The PDK used here is IHP SG13G2 with a modified .lib file: the timing, capacitance and power values were changed, while the .lef, .gds and wire RC files are unchanged. All results below are for the modified .lib, and differ from what the original PDK gives.

`src/rtl/bank_stream_reader.sv`:
```
// ============================================================================
//  Module      : bank_stream_reader
//  Description : Reads a burst of coefficients from a synchronous bank
//                (1-cycle read latency) starting at base_addr and streams them
//                out over a valid/ready interface through a 2-entry FIFO.
//                Reads are throttled so the FIFO can never overflow, and a
//                full-throughput stream of one beat per cycle is sustained
//                when the consumer is always ready.
//  Ports       : clk, rst          - clock, synchronous active-high reset
//                start, base_addr,
//                len               - burst request (len = 0 .. 2^ADDR_WIDTH)
//                addr_read         - bank read address (held when idle)
//                bank_data         - bank read data, one cycle after address
//                m_data, m_valid,
//                m_ready, m_last   - output stream
//                busy, done        - burst in progress / completion pulse
//  Revision    : 1.0 - initial release
// ============================================================================
`default_nettype none

module bank_stream_reader #(
   parameter int DATA_WIDTH = 54,
   parameter int ADDR_WIDTH = 10
) (
   input  logic                  clk,
   input  logic                  rst,
   input  logic                  start,
   input  logic [ADDR_WIDTH-1:0] base_addr,
   input  logic [ADDR_WIDTH:0]   len,
   output logic [ADDR_WIDTH-1:0] addr_read,
   input  logic [DATA_WIDTH-1:0] bank_data,
   output logic [DATA_WIDTH-1:0] m_data,
   output logic                  m_valid,
   input  logic                  m_ready,
   output logic                  m_last,
   output logic                  busy,
   output logic                  done
);

   typedef enum logic [1:0] {
      IDLE  = 2'd0,
      READ  = 2'd1,
      DRAIN = 2'd2
   } state_t;

   localparam logic [ADDR_WIDTH:0] LEN_ONE = {{ADDR_WIDTH{1'b0}}, 1'b1};

   state_t                  state;
   state_t                  state_next;
   logic [ADDR_WIDTH-1:0]   next_addr;      // address of the next read to issue
   logic [ADDR_WIDTH-1:0]   held_addr;      // last issued address
   logic [ADDR_WIDTH:0]     issue_left;     // reads still to issue
   logic                    inflight;       // read issued last cycle
   logic                    inflight_last;  // that read is the final one
   logic [DATA_WIDTH-1:0]   fifo_data [2];
   logic [1:0]              fifo_last;
   logic                    wr_ptr;
   logic                    rd_ptr;
   logic [1:0]              fifo_count;
   logic                    done_r;

   logic                    accept;         // start accepted with non-zero len
   logic                    issue;
   logic                    pop;
   logic                    pop_last;
   logic [2:0]              occupancy;

   always_comb begin
      accept    = !rst && (state == IDLE) && start && (len != '0);
      pop       = !rst && (fifo_count != 2'd0) && m_ready;
      pop_last  = pop && fifo_last[rd_ptr];
      // Slots already claimed after this cycle's pop; a new read needs a free
      // slot for when its data lands next cycle.
      occupancy = 3'(fifo_count) + 3'(inflight) - 3'(pop);
      issue     = !rst && (state == READ) && (issue_left != '0) && (occupancy < 3'd2);
   end

   always_comb begin
      state_next = state;
      case (state)
         IDLE:    if (accept) state_next = READ;
         READ:    if (issue && (issue_left == LEN_ONE)) state_next = DRAIN;
         DRAIN:   if (pop_last) state_next = IDLE;
         default: state_next = IDLE;
      endcase
   end

   // The issuing address is presented in the same cycle the read is issued,
   // so the bank returns its data exactly one cycle later.
   assign addr_read = rst ? '0 : (issue ? next_addr : held_addr);
   assign m_data    = fifo_data[rd_ptr];
   assign m_valid   = !rst && (fifo_count != 2'd0);
   assign m_last    = !rst && (fifo_count != 2'd0) && fifo_last[rd_ptr];
   assign busy      = !rst && (state != IDLE);
   assign done      = !rst && done_r;

   always_ff @(posedge clk) begin
      if (rst) begin
         state         <= IDLE;
         next_addr     <= '0;
         held_addr     <= '0;
         issue_left    <= '0;
         inflight      <= 1'b0;
         inflight_last <= 1'b0;
         fifo_last     <= 2'b00;
         wr_ptr        <= 1'b0;
         rd_ptr        <= 1'b0;
         fifo_count    <= 2'd0;
         done_r        <= 1'b0;
      end else begin
         state  <= state_next;
         done_r <= pop_last || ((state == IDLE) && start && (len == '0));

         if (accept) begin
            next_addr  <= base_addr;
            issue_left <= len;
         end else if (issue) begin
            next_addr  <= next_addr + 1'b1;
            issue_left <= issue_left - 1'b1;
         end

         if (issue) held_addr <= next_addr;

         inflight      <= issue;
         inflight_last <= issue && (issue_left == LEN_ONE);

         if (inflight) begin
            fifo_last[wr_ptr] <= inflight_last;
            wr_ptr            <= ~wr_ptr;
         end
         if (pop) rd_ptr <= ~rd_ptr;

         fifo_count <= fifo_count + 2'(inflight) - 2'(pop);
      end
   end

   // Data storage needs no reset: validity is tracked by fifo_count.
   always_ff @(posedge clk) begin
      if (!rst && inflight) fifo_data[wr_ptr] <= bank_data;
   end

endmodule

`default_nettype wire
```
`config.mk`:
```
export PLATFORM = ihp-sg13g2
export DESIGN_NAME = bank_stream_reader
export DESIGN_NICKNAME = d
export VERILOG_FILES = /design/src/rtl/bank_stream_reader.sv
export SDC_FILE = /design/constraint.sdc
export NUM_CORES = 1
export LEC_CHECK = 0
export BUFFER_PORTS_ARGS = -buffer_cell sg13g2_buf_2
export CAP_MARGIN = 15
export CORE_UTILIZATION = 50
export DETAILED_ROUTE_END_ITERATION = 10
export GPL_TIMING_DRIVEN = 1
export LIB_FILES = /design/modified/sg13g2_stdcell_typ_1p20V_25C.lib
export PLACE_DENSITY = 0.75
export SLEW_MARGIN = 40
export SYNTH_ARGS = -nofsm -noshare
export SYNTH_HDL_FRONTEND = slang
export SYNTH_SLANG_ARGS = --single-unit
```
`constraint.sdc`:
```
create_clock -name clk -period 1.6 [get_ports clk]
set_input_delay 0.32 -clock clk [delete_from_list [all_inputs] [get_ports clk]]
set_output_delay 0.32 -clock clk [all_outputs]
set_load 0.02 [all_outputs]
```
`ihp-sg13g2_excerpts/config.mk`:
```
# Excerpt of ihp-sg13g2/config.mk
# A value set with ?= is a default, which the design's own settings replace.
export DONT_USE_CELLS += \
sg13g2_lgcp_1 \
sg13g2_sighold \
sg13g2_slgcp_1 \
sg13g2_dfrbp_2
export IO_PLACER_V ?= Metal2
export IO_PLACER_H ?= Metal3
export MIN_ROUTING_LAYER    ?= Metal2
export MAX_ROUTING_LAYER    ?= Metal5
```
`ihp-sg13g2_excerpts/tech.lef`:
```
# Excerpt of ihp-sg13g2/lef/sg13g2_tech.lef
LAYER Metal1
  TYPE ROUTING ;
  DIRECTION HORIZONTAL ;
  PITCH 0.42 ;
  WIDTH 0.16 ;
END Metal1
LAYER Metal2
  TYPE ROUTING ;
  DIRECTION VERTICAL ;
  PITCH 0.48 ;
  WIDTH 0.20 ;
END Metal2
LAYER Metal3
  TYPE ROUTING ;
  DIRECTION HORIZONTAL ;
  PITCH 0.42 ;
  WIDTH 0.20 ;
END Metal3
LAYER Metal4
  TYPE ROUTING ;
  DIRECTION VERTICAL ;
  PITCH 0.48 ;
  WIDTH 0.20 ;
END Metal4
LAYER Metal5
  TYPE ROUTING ;
  DIRECTION HORIZONTAL ;
  PITCH 0.42 ;
  WIDTH 0.20 ;
END Metal5
# Excerpt of ihp-sg13g2/lef/sg13g2_stdcell.lef
SITE CoreSite
  CLASS CORE ;
  SIZE 0.48 BY 3.78 ;
END CoreSite
```
`ihp-sg13g2_excerpts/setRC.tcl`:
```
# Excerpt of ihp-sg13g2/setRC.tcl
# kohm/um and pF/um, for estimates until the routed wires are extracted.
set_layer_rc -layer Metal2 -resistance 2.53519E-03 -capacitance 1.69121E-04
set_layer_rc -layer Metal3 -resistance 1.54329E-03 -capacitance 1.82832E-04
set_layer_rc -layer Metal4 -resistance 6.31424E-04 -capacitance 1.66454E-04
set_layer_rc -layer Metal5 -resistance 6.84051E-04 -capacitance 8.57431E-05
set_wire_rc -signal -resistance 2.07259E-03 -capacitance 1.73072E-04
set_wire_rc -clock -resistance 2.48603E-03 -capacitance 1.44812E-04
```
`ihp-sg13g2_excerpts/modified/cells.lib`:
```
/* modified .lib (not the original values) */
/* An excerpt, not the whole library; the values are the modified ones that the flow read. It holds,
   for a selection of cell families, the type with the most instances after synthesis (run 1). It
   also covers part of the worst setup path after synthesis (run 1). Delay tables are given for some
   arcs of that path, cut to the rows and columns near its slews and loads. Further tables are
   examples, with their first few index points only. Everything else is left out. */
/* /design/modified/sg13g2_stdcell_typ_1p20V_25C.lib (modified) */
library (sg13g2_stdcell_typ_1p20V_25C) {
  delay_model : table_lookup;
  capacitive_load_unit (1,pf);
  leakage_power_unit : "1pW";
  time_unit : "1ns";
  voltage_unit : "1V";
  input_threshold_pct_fall : 50;
  input_threshold_pct_rise : 50;
  nom_voltage : 1.2;
  output_threshold_pct_fall : 50;
  output_threshold_pct_rise : 50;
  slew_lower_threshold_pct_fall : 20;
  slew_lower_threshold_pct_rise : 20;
  slew_upper_threshold_pct_fall : 80;
  slew_upper_threshold_pct_rise : 80;
  power_lut_template (POWER_7x7ds1) {
    variable_1 : input_transition_time;
    variable_2 : total_output_net_capacitance;
  }
  lu_table_template (TIMING_DELAY_7x7ds1) {
    variable_1 : input_net_transition;
    variable_2 : total_output_net_capacitance;
  }
  power_lut_template (passive_POWER_7x1ds1) {
    variable_1 : input_transition_time;
  }
  cell (sg13g2_a21oi_1) {
    area : 9.072;
    cell_leakage_power : 121.346;
    pin (Y) {
      direction : "output";
      function : "!((A1*A2)+B1)";
      timing () {
        related_pin : "A1";
        timing_sense : negative_unate;
        timing_type : combinational;
        cell_rise (TIMING_DELAY_7x7ds1) {
          index_1 ("0.0186, 0.0966");
          index_2 ("0.001, 0.0234");
          values ( \
            "0.03659, 0.139388", \
            "0.0566653, 0.164706" \
          );
        }
      }
      internal_power () {
        related_pin : "B1";
        rise_power (POWER_7x7ds1) {
          index_1 ("0.0186, 0.0966, 0.174");
          index_2 ("0.001, 0.0234");
          values ( \
            "0.00218273, 0.00261823", \
            "0.00212488, 0.00237601", \
            "0.00227476, 0.0023015" \
          );
        }
      }
    }
    pin (A1) {
      direction : "input";
      capacitance : 0.00250155;
      rise_capacitance : 0.00247831;
      fall_capacitance : 0.00252479;
    }
    pin (A2) {
      direction : "input";
      capacitance : 0.00253108;
      rise_capacitance : 0.00256953;
      fall_capacitance : 0.00249262;
    }
    pin (B1) {
      direction : "input";
      capacitance : 0.00238898;
      rise_capacitance : 0.0024475;
      fall_capacitance : 0.00233047;
    }
  }
  cell (sg13g2_and2_1) {
    area : 9.072;
    cell_leakage_power : 148.619;
    pin (X) {
      direction : "output";
      function : "(A*B)";
      timing () {
        related_pin : "A";
        timing_sense : positive_unate;
        timing_type : combinational;
        cell_rise (TIMING_DELAY_7x7ds1) {
          index_1 ("0.0186, 0.0966, 0.174");
          index_2 ("0.001, 0.0234");
          values ( \
            "0.0576788, 0.117521", \
            "0.0856839, 0.146373", \
            "0.104062, 0.16547" \
          );
        }
      }
    }
    pin (A) {
      direction : "input";
      capacitance : 0.00259341;
      rise_capacitance : 0.00259526;
      fall_capacitance : 0.00259155;
    }
    pin (B) {
      direction : "input";
      capacitance : 0.00258684;
      rise_capacitance : 0.00264129;
      fall_capacitance : 0.00253239;
    }
  }
  cell (sg13g2_buf_1) {
    area : 7.2576;
    cell_leakage_power : 120.246;
    pin (X) {
      direction : "output";
      function : "A";
    }
    pin (A) {
      direction : "input";
      capacitance : 0.00224076;
      rise_capacitance : 0.0022698;
      fall_capacitance : 0.00221171;
    }
  }
  cell (sg13g2_buf_2) {
    area : 9.072;
    pin (X) {
      direction : "output";
      function : "A";
      timing () {
        related_pin : "A";
        timing_sense : positive_unate;
        timing_type : combinational;
        cell_rise (TIMING_DELAY_7x7ds1) {
          index_1 ("0.0186, 0.0966");
          index_2 ("0.001, 0.0468");
          values ( \
            "0.0599931, 0.135036", \
            "0.100054, 0.176254" \
          );
        }
      }
    }
    pin (A) {
      direction : "input";
      capacitance : 0.00259307;
      rise_capacitance : 0.00263637;
      fall_capacitance : 0.00254976;
    }
  }
  cell (sg13g2_buf_8) {
    area : 23.5872;
    pin (X) {
      direction : "output";
      function : "A";
      timing () {
        related_pin : "A";
        timing_sense : positive_unate;
        timing_type : combinational;
        cell_rise (TIMING_DELAY_7x7ds1) {
          index_1 ("0.0186, 0.0966");
          index_2 ("0.001, 0.1872, 0.312");
          values ( \
            "0.0597813, 0.137721, 0.184658", \
            "0.100236, 0.179434, 0.226212" \
          );
        }
      }
    }
    pin (A) {
      direction : "input";
      capacitance : 0.00848012;
      rise_capacitance : 0.00862176;
      fall_capacitance : 0.00833849;
    }
  }
  cell (sg13g2_dfrbpq_1) {
    area : 48.9888;
    cell_leakage_power : 275.679;
    pin (Q) {
      direction : "output";
      function : "IQ";
      timing () {
        related_pin : "CLK";
        timing_sense : non_unate;
        timing_type : rising_edge;
        cell_rise (TIMING_DELAY_7x7ds1) {
          index_1 ("0.0186, 0.0966");
          index_2 ("0.001, 0.0234");
          values ( \
            "0.178196, 0.252574", \
            "0.221027, 0.29606" \
          );
        }
      }
    }
    pin (CLK) {
      direction : "input";
      capacitance : 0.00238192;
      rise_capacitance : 0.00255364;
      fall_capacitance : 0.00218159;
      internal_power () {
        rise_power (passive_POWER_7x1ds1) {
          index_1 ("0.0186, 0.0966");
          values ( \
            "0.0104945, 0.0101275" \
          );
        }
      }
    }
    pin (D) {
      direction : "input";
      capacitance : 0.00122087;
      rise_capacitance : 0.0012122;
      fall_capacitance : 0.00122956;
    }
    pin (RESET_B) {
      direction : "input";
      capacitance : 0.00437453;
      rise_capacitance : 0.00438307;
      fall_capacitance : 0.00436741;
    }
    ff (IQ,IQN) {
      clear : "RESET_B'";
      clocked_on : "CLK";
      next_state : "D";
    }
  }
  cell (sg13g2_inv_1) {
    area : 5.4432;
    cell_leakage_power : 32.1316;
    pin (Y) {
      direction : "output";
      function : "!(A)";
    }
    pin (A) {
      direction : "input";
      capacitance : 0.00306817;
      rise_capacitance : 0.00312354;
      fall_capacitance : 0.00301281;
    }
  }
  cell (sg13g2_inv_2) {
    area : 7.2576;
    pin (Y) {
      direction : "output";
      function : "!(A)";
      timing () {
        related_pin : "A";
        timing_sense : negative_unate;
        timing_type : combinational;
        cell_rise (TIMING_DELAY_7x7ds1) {
          index_1 ("0.174, 0.3294");
          index_2 ("0.001, 0.0468, 0.078");
          values ( \
            "0.054551, 0.211339, 0.277839", \
            "0.0666261, 0.279955, 0.363734" \
          );
        }
      }
    }
    pin (A) {
      direction : "input";
      capacitance : 0.00607212;
      rise_capacitance : 0.00618075;
      fall_capacitance : 0.00596348;
    }
  }
  cell (sg13g2_mux2_1) {
    area : 18.144;
    cell_leakage_power : 137.95;
    pin (X) {
      direction : "output";
      function : "(!S*A0)+(S*A1)";
      timing () {
        related_pin : "A0";
        timing_sense : positive_unate;
        timing_type : combinational;
        cell_rise (TIMING_DELAY_7x7ds1) {
          index_1 ("0.0186, 0.0966");
          index_2 ("0.001, 0.0234, 0.039");
          values ( \
            "0.0668757, 0.126655, 0.16423", \
            "0.0969375, 0.156998, 0.194655" \
          );
        }
      }
      internal_power () {
        related_pin : "S";
        rise_power (POWER_7x7ds1) {
          index_1 ("0.0186, 0.0966");
          index_2 ("0.001, 0.0234");
          values ( \
            "0.00989368, 0.0103085", \
            "0.00979412, 0.0101879" \
          );
        }
      }
    }
    pin (A0) {
      direction : "input";
      capacitance : 0.00255811;
      rise_capacitance : 0.00259717;
      fall_capacitance : 0.00251903;
    }
    pin (A1) {
      direction : "input";
      capacitance : 0.00265384;
      rise_capacitance : 0.00269275;
      fall_capacitance : 0.00261493;
    }
    pin (S) {
      direction : "input";
      capacitance : 0.00464629;
      rise_capacitance : 0.00468886;
      fall_capacitance : 0.00460371;
    }
  }
  cell (sg13g2_nand2_1) {
    area : 7.2576;
    cell_leakage_power : 56.0595;
    pin (Y) {
      direction : "output";
      function : "!(A*B)";
      timing () {
        related_pin : "B";
        timing_sense : negative_unate;
        timing_type : combinational;
        cell_fall (TIMING_DELAY_7x7ds1) {
          index_1 ("0.0186, 0.0966, 0.174");
          index_2 ("0.001, 0.0234");
          values ( \
            "0.0487347, 0.178163", \
            "0.0829752, 0.229433", \
            "0.10282, 0.272939" \
          );
        }
      }
    }
    pin (A) {
      direction : "input";
      capacitance : 0.0034054;
      rise_capacitance : 0.00345462;
      fall_capacitance : 0.00335618;
    }
    pin (B) {
      direction : "input";
      capacitance : 0.00351418;
      rise_capacitance : 0.00365332;
      fall_capacitance : 0.00337504;
    }
  }
  cell (sg13g2_nand4_1) {
    area : 10.8864;
    pin (Y) {
      direction : "output";
      function : "!(A*B*C*D)";
      timing () {
        related_pin : "C";
        timing_sense : negative_unate;
        timing_type : combinational;
        cell_fall (TIMING_DELAY_7x7ds1) {
          index_1 ("0.0186, 0.0966");
          index_2 ("0.001, 0.0234, 0.039");
          values ( \
            "0.110074, 0.357388, 0.527673", \
            "0.145728, 0.399072, 0.569936" \
          );
        }
      }
    }
    pin (A) {
      direction : "input";
      capacitance : 0.00338782;
      rise_capacitance : 0.00342491;
      fall_capacitance : 0.0033507;
    }
    pin (B) {
      direction : "input";
      capacitance : 0.0035522;
      rise_capacitance : 0.00366624;
      fall_capacitance : 0.00343815;
    }
    pin (C) {
      direction : "input";
      capacitance : 0.0035743;
      rise_capacitance : 0.00370334;
      fall_capacitance : 0.00344527;
    }
    pin (D) {
      direction : "input";
      capacitance : 0.00353922;
      rise_capacitance : 0.0036831;
      fall_capacitance : 0.00339536;
    }
  }
  cell (sg13g2_nor2_2) {
    area : 10.8864;
    pin (Y) {
      direction : "output";
      function : "!(A+B)";
      timing () {
        related_pin : "A";
        timing_sense : negative_unate;
        timing_type : combinational;
        cell_rise (TIMING_DELAY_7x7ds1) {
          index_1 ("0.0186, 0.0966");
          index_2 ("0.001, 0.0234, 0.039");
          values ( \
            "0.0397885, 0.107265, 0.153076", \
            "0.0633554, 0.138267, 0.184882" \
          );
        }
      }
    }
    pin (A) {
      direction : "input";
      capacitance : 0.00475872;
      rise_capacitance : 0.00472123;
      fall_capacitance : 0.00479621;
    }
    pin (B) {
      direction : "input";
      capacitance : 0.00459554;
      rise_capacitance : 0.00471592;
      fall_capacitance : 0.00447516;
    }
  }
  cell (sg13g2_nor3_1) {
    area : 9.072;
    cell_leakage_power : 88.4282;
    pin (Y) {
      direction : "output";
      function : "!(A+B+C)";
    }
    pin (A) {
      direction : "input";
      capacitance : 0.002469;
      rise_capacitance : 0.00243551;
      fall_capacitance : 0.00250249;
    }
    pin (B) {
      direction : "input";
      capacitance : 0.00247825;
      rise_capacitance : 0.00247037;
      fall_capacitance : 0.00248614;
    }
    pin (C) {
      direction : "input";
      capacitance : 0.00237698;
      rise_capacitance : 0.00244047;
      fall_capacitance : 0.0023135;
    }
  }
  cell (sg13g2_o21ai_1) {
    area : 9.072;
    cell_leakage_power : 86.1152;
    pin (Y) {
      direction : "output";
      function : "!((A1+A2)*B1)";
      timing () {
        related_pin : "A1";
        timing_sense : negative_unate;
        timing_type : combinational;
        cell_rise (TIMING_DELAY_7x7ds1) {
          index_1 ("0.0186, 0.0966");
          index_2 ("0.001, 0.0234");
          values ( \
            "0.0688467, 0.230336", \
            "0.0982087, 0.263713" \
          );
        }
      }
    }
    pin (A1) {
      direction : "input";
      capacitance : 0.00300068;
      rise_capacitance : 0.00308312;
      fall_capacitance : 0.00291824;
    }
    pin (A2) {
      direction : "input";
      capacitance : 0.00297313;
      rise_capacitance : 0.00313951;
      fall_capacitance : 0.00280676;
    }
    pin (B1) {
      direction : "input";
      capacitance : 0.00285657;
      rise_capacitance : 0.00293666;
      fall_capacitance : 0.00277648;
    }
  }
  cell (sg13g2_or2_1) {
    area : 9.072;
    cell_leakage_power : 75.8307;
    pin (X) {
      direction : "output";
      function : "(A+B)";
      timing () {
        related_pin : "A";
        timing_sense : positive_unate;
        timing_type : combinational;
        cell_rise (TIMING_DELAY_7x7ds1) {
          index_1 ("0.0186, 0.0966, 0.174");
          index_2 ("0.001, 0.0234");
          values ( \
            "0.0445297, 0.0966494", \
            "0.073889, 0.126422", \
            "0.0928226, 0.146043" \
          );
        }
      }
    }
    pin (A) {
      direction : "input";
      capacitance : 0.00301187;
      rise_capacitance : 0.00300035;
      fall_capacitance : 0.00302339;
    }
    pin (B) {
      direction : "input";
      capacitance : 0.00280249;
      rise_capacitance : 0.00286573;
      fall_capacitance : 0.00273923;
    }
  }
  cell (sg13g2_tiehi) {
    area : 7.2576;
    cell_leakage_power : 35.4203;
    pin (L_HI) {
      direction : "output";
      function : "1";
    }
  }
  cell (sg13g2_xnor2_1) {
    area : 14.5152;
    cell_leakage_power : 107.122;
    pin (Y) {
      direction : "output";
      function : "!(A^B)";
      timing () {
        related_pin : "A";
        timing_sense : non_unate;
        timing_type : combinational;
        cell_rise (TIMING_DELAY_7x7ds1) {
          index_1 ("0.0186, 0.0966, 0.174");
          index_2 ("0.001, 0.0234, 0.039");
          values ( \
            "0.0571159, 0.195736, 0.290164", \
            "0.0860347, 0.229512, 0.324323", \
            "0.104, 0.258685, 0.354315" \
          );
        }
      }
    }
    pin (A) {
      direction : "input";
      capacitance : 0.0059591;
      rise_capacitance : 0.00599428;
      fall_capacitance : 0.00592392;
    }
    pin (B) {
      direction : "input";
      capacitance : 0.00539361;
      rise_capacitance : 0.00541619;
      fall_capacitance : 0.00537103;
    }
  }
}
```
Results with the modified .lib:
**Use of the excerpt's cells after synthesis (run 1)**

Instances and area:

| cell type | number | total area (um^2) |
|---|---|---|
| mux2_1 | 169 | 3066.3 |
| dfrbpq_1 | 151 | 7397.3 |
| nand2_1 | 40 | 290.3 |
| a21oi_1 | 35 | 317.5 |
| buf_1 | 25 | 181.4 |
| nor3_1 | 22 | 199.6 |
| o21ai_1 | 22 | 199.6 |
| inv_1 | 10 | 54.4 |
| and2_1 | 8 | 72.6 |
| nand4_1 | 7 | 76.2 |
| buf_2 | 7 | 63.5 |
| or2_1 | 3 | 27.2 |
| xnor2_1 | 2 | 29.0 |
| nor2_2 | 2 | 21.8 |
| buf_8 | 1 | 23.6 |
| inv_2 | 1 | 7.3 |
| tiehi | 1 | 7.3 |
| other types (13) | 61 | 598.6 |
| all cells | 567 | 12633.5 |

**Slew, load and delay along the worst setup path after synthesis (run 1)**

OpenSTA, ideal clock, no wires.

- Path kind: input -> output
- Arrival at the input port: 0.3200 ns

Arc by arc:

| cell type | timing arc | edges | input slew (ns) | output load (pF) | arc delay (ns) |
|---|---|---|---|---|---|
| buf_2 | A->X | fall->fall | 0.0000 | 0.0268 | 0.0930 |
| nor2_2 | A->Y | fall->rise | 0.0564 | 0.0148 | 0.0949 |
| nand4_1 | C->Y | rise->fall | 0.0877 | 0.0085 | 0.2264 |
| inv_2 | A->Y | fall->rise | 0.1853 | 0.0149 | 0.1044 |
| buf_8 | A->X | rise->rise | 0.0858 | 0.0333 | 0.1084 |
| buf_2 | A->X | rise->rise | 0.0352 | 0.0308 | 0.1175 |
| nand2_1 | B->Y | rise->fall | 0.0784 | 0.0025 | 0.0847 |
| a21oi_1 | A1->Y | fall->rise | 0.0550 | 0.0212 | 0.1409 |

- Arrival: 1.2902 ns
- Required time: 1.2800 ns
- Setup slack: -0.0102 ns

Results with the modified .lib:
==> flow_metrics.env, run 1 <==
export IMPL_track_usage_pct=8.89
export IMPL_crit_arrival_ns=1.65
export IMPL_start_kind="flop"
export IMPL_antenna_cells=0
export IMPL_drive_above_1_share_pct=29.7
export IMPL_via_count=5327
export IMPL_cts_max_path_buffers=3
export IMPL_powerDensity_nw_per_um2=643
export IMPL_fin_crit_ns=1.97
export IMPL_cp_max_fo=8
export IMPL_cts_root_buf="buf_8"
export IMPL_peakVddDrop_mv=10.8
export IMPL_start_util_pct=51.5
export IMPL_place_ws_ns=-0.198
export IMPL_fin_crit_sh_pct=123
export IMPL_gr_total_overflow=0
export IMPL_wirelength_um=25100
export IMPL_wl_metal4_um=730
export IMPL_yosys_top_cells_area="dfrbpq_1, mux2_1, a21oi_1"
export IMPL_antenna_left=0
export IMPL_finalNetCount=1037
export IMPL_area_growth_pct=38.6
export IMPL_setup_violations=22
export IMPL_path_class="flop to primary output"
export IMPL_fin_util_pct=71.3
export IMPL_wl_metal2_um=14000
export IMPL_num_io_pins=147
export IMPL_yosysSeqAreaShare_pct=58.6
export IMPL_syn_area_per_cell_um2=22.3
export IMPL_yosys_area_top_type="dfrbpq_1"
export IMPL_drv_fanout=1
export IMPL_end_kind="primary output"
export IMPL_max_stage_delay_ns=0.21
export IMPL_rsz0062_at_grt="yes"
export IMPL_worstSkewPairLatency_ns=0.40
export IMPL_power_leakage_nw=408
export IMPL_ys_warnings_count=1
export IMPL_antenna_found_initial=0
export IMPL_slew_headroom_pct=88.5
export IMPL_yosysMostFrequentCell="mux2_1"
export IMPL_synth_cells=567
export IMPL_grt_pass1_wl_um=38300
export IMPL_via_per_inst=5.52
export IMPL_h_tree_depth=5
export IMPL_ys_top_cells_by_count="mux2_1, dfrbpq_1, nand2_1"
export IMPL_path_common_cell="buf_8"
export IMPL_grt_pass1_vias=5659
export IMPL_synth_cell_types=30
export IMPL_hold_buffers=0
export IMPL_hold_viol=0
export IMPL_n_fill_cell=1012
export IMPL_place_gp_congestion=0.517
export IMPL_cts_sinks=151
export IMPL_die_area_um2=37600
export IMPL_cp_slowest_cell="dfrbpq_2"
export IMPL_synth_ff_type="dfrbpq_1"
export IMPL_clkTransAtPathRegs_ns=0.03
export IMPL_drv_slew=0
export IMPL_syn_cell_area_um2=12600
export IMPL_netlist_area_leader_share_pct=58.6
export IMPL_port_buffers=146
export IMPL_drt_wirelength_per_cell_um=26.0
export IMPL_fp_row_count=41
export IMPL_tns_ns=-4.17
export IMPL_dp_hpwl_um=18600
export IMPL_crit_required_ns=1.28
export IMPL_fmax_mhz=507
export IMPL_drc=0
export IMPL_outcome="finished with violations"
export IMPL_die_x_um=194
export IMPL_dieHeight_um=194
export IMPL_violations="fanout limit, setup timing"
export IMPL_cts_buffers=49
export IMPL_core_um2=24500
export IMPL_drt_initial_drc_count=234
export IMPL_path_cells="nand2b_2, nor2_2, nand4_1, buf_2, inv_4, buf_8, nand2_2, a21oi_2, buf_8"
export IMPL_wl_metal3_um=10300
export IMPL_hold_slack_ns=0.115
export IMPL_fin_worst_skew_ns=0.00762
export IMPL_maxCapViolCount=0
export IMPL_setup_ws_ns=-0.371
export IMPL_finalPower_mw=11.3
export IMPL_synth_seq_cells=151
export IMPL_hp_class="input port to flop"
export IMPL_grt_max_degree=17
export IMPL_rrSetupSlack_ns=-0.11
export IMPL_nWellTaps=0
export IMPL_worst_slew_pin_transition_ns=0.287
export IMPL_firstDrtPassIters=4
export IMPL_cts_tree="done"
[layout make-up]
cell class / instances / area (um2) / share of cell area, %
Sequential cell: 151 / 7410 / 42.3
Inverter: 11 / 65.3 / 0.373
Tie cell: 151 / 1100 / 6.26
Timing Repair Buffer: 227 / 2350 / 13.4
Multi-Input combinational cell: 367 / 5010 / 28.6
Clock buffer: 58 / 1590 / 9.06
[cells in the final DEF, fill, tap and decap left out, types with 5 or more instances in the layout]
master | Yosys | layout
buf_16 | 0 | 17
o21ai_1 | 22 | 22
buf_4 | 4 | 6
nor2b_1 | 5 | 5
nor3_2 | 1 | 5
nand3_1 | 12 | 12
nor3_1 | 22 | 18
buf_8 | 1 | 54
nand2_2 | 3 | 21
nor4_1 | 5 | 5
nand2_1 | 40 | 22
and2_1 | 8 | 8
dfrbpq_2 | 0 | 5
nor2_1 | 18 | 17
dfrbpq_1 | 151 | 146
a21oi_1 | 35 | 24
inv_1 | 10 | 10
nand4_1 | 7 | 7
mux2_1 | 169 | 169
buf_1 | 25 | 46
buf_2 | 7 | 162
tiehi | 1 | 151
a21oi_2 | 0 | 11
[worst max-delay path, delay by kind of cell, from the launching register on]
kind / cells / cell delay [ns]
flip-flops: 1 / 0.21
buffers and inverters: 4 / 0.43
AND/OR/NAND/NOR: 4 / 0.53
AO/OA/AOI/OAI: 1 / 0.10
[cell families after synthesis]
| family | share of synthesized area, % |
|---|---|
| simple gates | 9.16 |
| other cells | 0.0574 |
| buf+inv | 3.07 |
| mux | 24.3 |
| compound gates | 4.54 |
| flops | 58.6 |
| xor+xnor | 0.345 |
[timing repair]
action	CTS	global route
setup endpoints to repair	46	35
pin swaps	12	14
setup buffers	6	3
gates resized for setup	45	24
[routing by layer]
metal | vias to the layer above | global-route usage (%) | part of all wire [%]
Metal1 | 2767 | - | -
Metal2 | 2426 | 23.3 | 56
Metal3 | 134 | 13.2 | 41
Metal4 | 0 | 0.119 | 2.9
Metal5 | - | 0 | 0
[power breakdown]
group / total [mW] / switching, mW / internal (mW)
clock: 3.26 / 1.24 / 2.03
sequential: 6.14 / 0.262 / 5.88
combinational: 1.86 / 0.903 / 0.955
[per-stage QoR]
step           instances  cell area (um2)
3_5_place_dp         899            15400
2_1_floorplan        717            13800
5_1_grt              965            17500
6_report             965            17500
4_1_cts              962            17400
3_3_place_gp         899            15400
[registers in the layout (all words and copies together) (netlist names), named ones only]
signal,flops
fifo_data,108
issue_left,11
held_addr,10
next_addr,10
fifo_count,2
fifo_last,2
state,2
done_r,1
inflight,1
inflight_last,1
rd_ptr,1
wr_ptr,1
[worst paths after layout]
check,endpoint,cells after the start,start
setup / recovery,addr_read[0],9,state[1]
hold / removal,fifo_data[0][21],2,bank_data[21]
setup reg to reg,next_addr[3],11,state[1]
hold reg to reg,fifo_data[0][21],1,fifo_data[0][21]
Note: power is estimated with default switching activity, not from simulation.
==> inputs of run 2 (changes only) <==
--- a/config.mk
+++ b/config.mk
@@ -11,7 +11,7 @@
 export DETAILED_ROUTE_END_ITERATION = 10
 export GPL_TIMING_DRIVEN = 1
 export LIB_FILES = /design/modified/sg13g2_stdcell_typ_1p20V_25C.lib
-export PLACE_DENSITY = 0.75
+export PLACE_DENSITY = 0.78
 export SLEW_MARGIN = 40
 export SYNTH_ARGS = -nofsm -noshare
 export SYNTH_HDL_FRONTEND = slang
==> constraint.sdc (replaced) <==
create_clock -name clk -period 1.58 [get_ports clk]
set_input_delay 0.158 -clock clk [delete_from_list [all_inputs] [get_ports clk]]
set_output_delay 0.158 -clock clk [all_outputs]
set_load 0.02 [all_outputs]
Results with the modified .lib:
==> run 2 against run 1 <==
The run still ends with fanout limit, setup timing unresolved. Largest power group unchanged. First-iteration DRC count increased by 71%. Flip-flop and latch count unchanged. Sequential power increased by 2%.
==> flow_metrics.env, run 2 (synthesis gave the netlist of run 1 again) <==
export IMPL_outcome="finished with violations"
export IMPL_violations="fanout limit, setup timing"
export IMPL_firstDrtPassIters=5
export IMPL_die_x_um=194
export IMPL_fin_util_pct=77.7
export IMPL_cts_sinks=151
export IMPL_path_class="flop to primary output"
export IMPL_worst_slew_pin_transition_ns=0.325
export IMPL_fin_worst_skew_ns=0.00682
export IMPL_drt_wirelength_per_cell_um=28.7
export IMPL_largest_register_ffs=108
export IMPL_hp_class="input port to flop"
export IMPL_die_area_um2=37600
export IMPL_drv_slew=0
export IMPL_h_tree_depth=5
export IMPL_end_kind="primary output"
export IMPL_place_gp_congestion=0.531
export IMPL_worstSkewPairLatency_ns=0.39
export IMPL_num_io_pins=147
export IMPL_fmax_mhz=542
export IMPL_final_common_cell="mux2_1"
export IMPL_core_um2=24500
export IMPL_slew_headroom_pct=87.1
export IMPL_port_buffers=146
export IMPL_peakVddDrop_mv=5.28
export IMPL_drt_initial_drc_count=400
export IMPL_power_leakage_nw=393
export IMPL_rsz0062_at_grt="yes"
export IMPL_start_kind="flop"
export IMPL_rrSetupSlack_ns=-0.25
export IMPL_crit_family="buffers and inverters"
export IMPL_fin_crit_ns=1.85
export IMPL_path_cells="nor3_2, nand4_1, nand4_1, buf_2, buf_8, buf_16, nand2_2, a21oi_2, buf_2, buf_8"
export IMPL_setup_violations=22
export IMPL_cp_slowest_cell="dfrbpq_2"
export IMPL_finalNetCount=1133
export IMPL_grt_max_degree=17
export IMPL_clkTransAtPathRegs_ns=0.03
export IMPL_hold_slack_ns=0.0506
export IMPL_via_per_inst=5.63
export IMPL_gr_total_overflow=0
export IMPL_start_util_pct=51.5
export IMPL_critical_path_buf_inv_count=5
export IMPL_grt_pass1_wl_um=45400
export IMPL_antenna_cells=0
export IMPL_dp_hpwl_um=19200
export IMPL_maxCapViolCount=0
export IMPL_hold_viol=0
export IMPL_dieHeight_um=194
export IMPL_fp_row_count=41
export IMPL_drv_fanout=1
export IMPL_drc=0
export IMPL_crit_required_ns=1.42
export IMPL_regMostFlops="fifo_data"
export IMPL_grt_pass1_vias=6361
export IMPL_fin_crit_sh_pct=117
export IMPL_powerDensity_nw_per_um2=610
export IMPL_track_usage_pct=10.6
export IMPL_max_stage_delay_ns=0.22
export IMPL_layout_common_cells="mux2_1, buf_2, tiehi"
export IMPL_via_count=5973
export IMPL_cts_root_buf="buf_8"
export IMPL_cts_buffers=49
export IMPL_antenna_left=0
export IMPL_area_growth_pct=51.0
export IMPL_cts_tree="done"
export IMPL_cp_max_fo=8
export IMPL_antenna_found_initial=0
export IMPL_wirelength_um=30500
export IMPL_setup_ws_ns=-0.266
export IMPL_nWellTaps=0
export IMPL_place_ws_ns=-0.0835
export IMPL_cts_max_path_buffers=3
export IMPL_reg_top3="fifo_data (108), issue_left (11)"
export IMPL_drive_above_1_share_pct=27.8
export IMPL_crit_arrival_ns=1.69
[run 2: final timing paths]
kind                    start          endpoint  cells past startpoint
min reg2reg  fifo_data[0][14]  fifo_data[0][14]                      1
min                    len[1]     issue_left[1]                      3
max             issue_left[4]      addr_read[3]                     10
max reg2reg     issue_left[4]      held_addr[3]                     17
[run 2: per-layer routing]
layer | share of wire, % | wire length [um] | global-route usage (%) | vias up
Metal5 | 0.056 | 17 | 0 | -
Metal4 | 5.8 | 1770 | 0.379 | 4
Metal3 | 37 | 11300 | 14.1 | 233
Metal2 | 57 | 17300 | 29.6 | 2770
Metal1 | - | - | - | 2966
[run 2: stage by stage]
stage	setup TNS (ns)	std cells	total power, mW	area (um2)
CTS	-2.60	1065	11.5	18700
floorplan	0	717	7.42	13700
global route	-6.13	1061	12.1	19100
finish	-3.29	1061	11.6	19100
global placement	-0.126	902	8.00	15300
detailed placement	-0.691	902	8.09	15300
[run 2: cell type report]
type | instances | area (um2)
Timing Repair Buffer | 323 | 3860
Inverter | 11 | 72.6
Fill cell | 858 | 5470
Tie cell | 151 | 1100
Multi-Input combinational cell | 367 | 5060
Clock buffer | 58 | 1590
Sequential cell | 151 | 7400
[run 2: power breakdown]
part | switching [mW] | internal, mW
Sequential | 0.296 | 5.95
Clock | 1.28 | 2.05
Combinational | 1.00 | 1.05
Total | 2.58 | 9.06
[run 2: tightest hold or removal path: cells and delay by family]
family | cells | cell delay, ns
and+or+nand+nor | 1 | 0.05
AOI/OAI and AO/OA | 1 | 0.13
buffers and inverters | 1 | 0.07
[run 2: timing repair]
action	in CTS	in global routing
pin swaps	14	34
endpoints found under the setup margin	23	33
endpoints found under the hold margin	126	0
hold buffers	72	0
setup buffers	33	15
resized for setup	58	42
==> inputs of run 3 (changes only) <==
--- a/config.mk
+++ b/config.mk
@@ -7,11 +7,11 @@
 export LEC_CHECK = 0
 export BUFFER_PORTS_ARGS = -buffer_cell sg13g2_buf_2
 export CAP_MARGIN = 15
-export CORE_UTILIZATION = 50
+export CORE_UTILIZATION = 55
 export DETAILED_ROUTE_END_ITERATION = 10
 export GPL_TIMING_DRIVEN = 1
 export LIB_FILES = /design/modified/sg13g2_stdcell_typ_1p20V_25C.lib
-export PLACE_DENSITY = 0.78
+export PLACE_DENSITY = 0.82
 export SLEW_MARGIN = 40
 export SYNTH_ARGS = -nofsm -noshare
 export SYNTH_HDL_FRONTEND = slang
==> constraint.sdc (replaced) <==
create_clock -name clk -period 2 [get_ports clk]
set_input_delay 0.2 -clock clk [delete_from_list [all_inputs] [get_ports clk]]
set_output_delay 0.2 -clock clk [all_outputs]
set_load 0.02 [all_outputs]
Results with the modified .lib:
==> run 3 against run 2 <==
Utilization increased by 2.6 points. Clock skew rose by 0.0062 ns. Highest routed layer unchanged. Register-to-register slack better by 0.58 ns. Worst hold slack got worse by 0.031 ns. The run ends with fanout limit unresolved.
==> flow_metrics.env, run 3 (synthesis gave the netlist of run 1 again) <==
export IMPL_area_growth_pct=41.7
export IMPL_hold_slack_ns=0.0197
export IMPL_n_fill_cell=777
export IMPL_path_cells="nand2b_1, nor2_2, nand4_1, inv_2, buf_8, buf_8, nand2_1, a21oi_1, buf_2"
export IMPL_worst_slew_pin_transition_ns=0.336
export IMPL_swShare_pct=22.3
export IMPL_largest_register_ffs=108
export IMPL_violations="fanout limit"
export IMPL_drt_initial_drc_count=325
export IMPL_grt_max_degree=17
export IMPL_power_leakage_nw=318
export IMPL_powerDensity_nw_per_um2=510
export IMPL_firstDrtPassIters=5
export IMPL_nWellTaps=0
export IMPL_port_buffers=146
export IMPL_antenna_found_initial=1
export IMPL_dieHeight_um=187
export IMPL_finalPower_mw=9.14
export IMPL_place_ws_ns=0.233
export IMPL_maxCapViolCount=0
export IMPL_p_switching_mw=2.03
export IMPL_cp_max_fo=6
export IMPL_regMostFlops="fifo_data"
export IMPL_path_class="flop to primary output"
export IMPL_dp_hpwl_um=18600
export IMPL_path_common_cell="buf_8"
export IMPL_fin_util_pct=80.3
export IMPL_place_gp_congestion=0.508
export IMPL_rsz0062_at_grt="yes"
export IMPL_finalInstanceArea_um2=17900
export IMPL_fin_cells=1005
export IMPL_gr_total_overflow=0
export IMPL_cts_sinks=151
export IMPL_peakVddDrop_mv=7.76
export IMPL_antenna_left=0
export IMPL_end_kind="primary output"
export IMPL_antenna_cells=0
export IMPL_multi_input_area_um2=4900
export IMPL_slew_headroom_pct=86.6
export IMPL_worstSkewPairLatency_ns=0.40
export IMPL_reg_top3="fifo_data (108), issue_left (11)"
export IMPL_cts_buffers=49
export IMPL_cts_tree="done"
export IMPL_p_seq_share_pct=54.2
export IMPL_finalNetCount=1077
export IMPL_core_um2=22300
export IMPL_tns_ns=0
export IMPL_clkTransAtPathRegs_ns=0.03
export IMPL_num_io_pins=147
export IMPL_p_clk_share_pct=28.9
export IMPL_dp_cells=874
export IMPL_crit_arrival_ns=1.73
export IMPL_start_util_pct=56.7
export IMPL_max_stage_delay_ns=0.25
export IMPL_outcome="finished with violations"
export IMPL_register_area_um2=7400
export IMPL_fin_crit_sh_pct=96.6
export IMPL_grt_pass1_vias=5982
export IMPL_grt_pass1_wl_um=41900
export IMPL_via_count=5700
export IMPL_layout_common_cells="mux2_1, buf_2, tiehi"
export IMPL_cts_root_buf="buf_8"
export IMPL_setup_violations=0
export IMPL_final_common_cell="mux2_1"
export IMPL_hp_class="input port to flop"
export IMPL_track_usage_pct=10.7
export IMPL_start_kind="flop"
export IMPL_combinationalPowerShare_pct=17.0
export IMPL_drive_above_1_share_pct=23.7
export IMPL_fp_row_count=39
export IMPL_die_x_um=187
export IMPL_cts_max_path_buffers=3
export IMPL_placedInstanceArea_um2=15100
export IMPL_die_area_um2=34800
export IMPL_setup_ws_ns=0.0684
export IMPL_via_per_inst=5.67
export IMPL_h_tree_depth=5
export IMPL_cp_slowest_cell="nand4_1"
export IMPL_fmax_mhz=518
export IMPL_drc=0
export IMPL_drv_fanout=1
export IMPL_crit_required_ns=1.80
export IMPL_drv_slew=0
export IMPL_hold_viol=0
export IMPL_drt_wirelength_per_cell_um=28.3
export IMPL_fin_crit_ns=1.93
export IMPL_wirelength_um=28500
export IMPL_fin_worst_skew_ns=0.0130
export IMPL_p_int_mw=7.10
==> run 3: cell types whose count changed in the layout (fill, tap and decap cells not counted), moves of 7 or more <==
cell / change
buf_1: -22
dlygate4sd3_1: -9
nand2_2: -17
a21oi_2: -7
a21oi_1: +7
buf_8: -18
nand2_1: +17
==> run 3: final timing paths <==
kind / start / endpoint / slack (ns) / depth (start not counted)
setup reg to reg: inflight / fifo_data[0][9] / 0.33 / 5
hold / removal: base_addr[1] / next_addr[1] / 0.02 / 3
setup / recovery: state[1] / addr_read[4] / 0.07 / 9
hold reg to reg: fifo_data[1][39] / fifo_data[1][39] / 0.33 / 1
==> run 3: critical path, delay by kind of cell, from the launching register on <==
| kind | cells | cell delay [ns] |
|---|---|---|
| flip-flops | 1 | 0.22 |
| buffers and inverters | 4 | 0.43 |
| AND/OR/NAND/NOR | 4 | 0.59 |
| AO/OA/AOI/OAI | 1 | 0.09 |
==> run 3: final cells by class <==
cell class              count  area share, %
tie cells                 151           6.12
clock buffers              58           8.86
repair buffers            267           15.9
flip-flops and latches    151           41.3
inverters                  11          0.345
multi-input cells         367           27.4
==> run 3: power groups by stage <==
| stage | registers, mW | logic (mW) | clock network, mW |
|---|---|---|---|
| after floorplan | 4.86 | 1.00 | 0 |
| after global placement | 4.91 | 1.39 | 0 |
| after detailed placement | 4.95 | 1.41 | 0 |
| after CTS | 4.92 | 1.49 | 2.63 |
| after global routing | 4.99 | 1.66 | 2.80 |
| final | 4.95 | 1.55 | 2.64 |
==> run 3: timing repair <==
| action | CTS | global route |
|---|---|---|
| resized for setup | 7 | 18 |
| hold endpoints to repair | 98 | 6 |
| endpoints found under the setup margin | 10 | 10 |
| pin swaps | 2 | 6 |
| setup buffers | 4 | 6 |
| hold buffers | 59 | 4 |
==> run 3: layer usage <==
metal   GRT usage (%)  wire [um]
Metal5              0          5
Metal4          0.515       1230
Metal3           15.1      11100
Metal2           28.6      16200
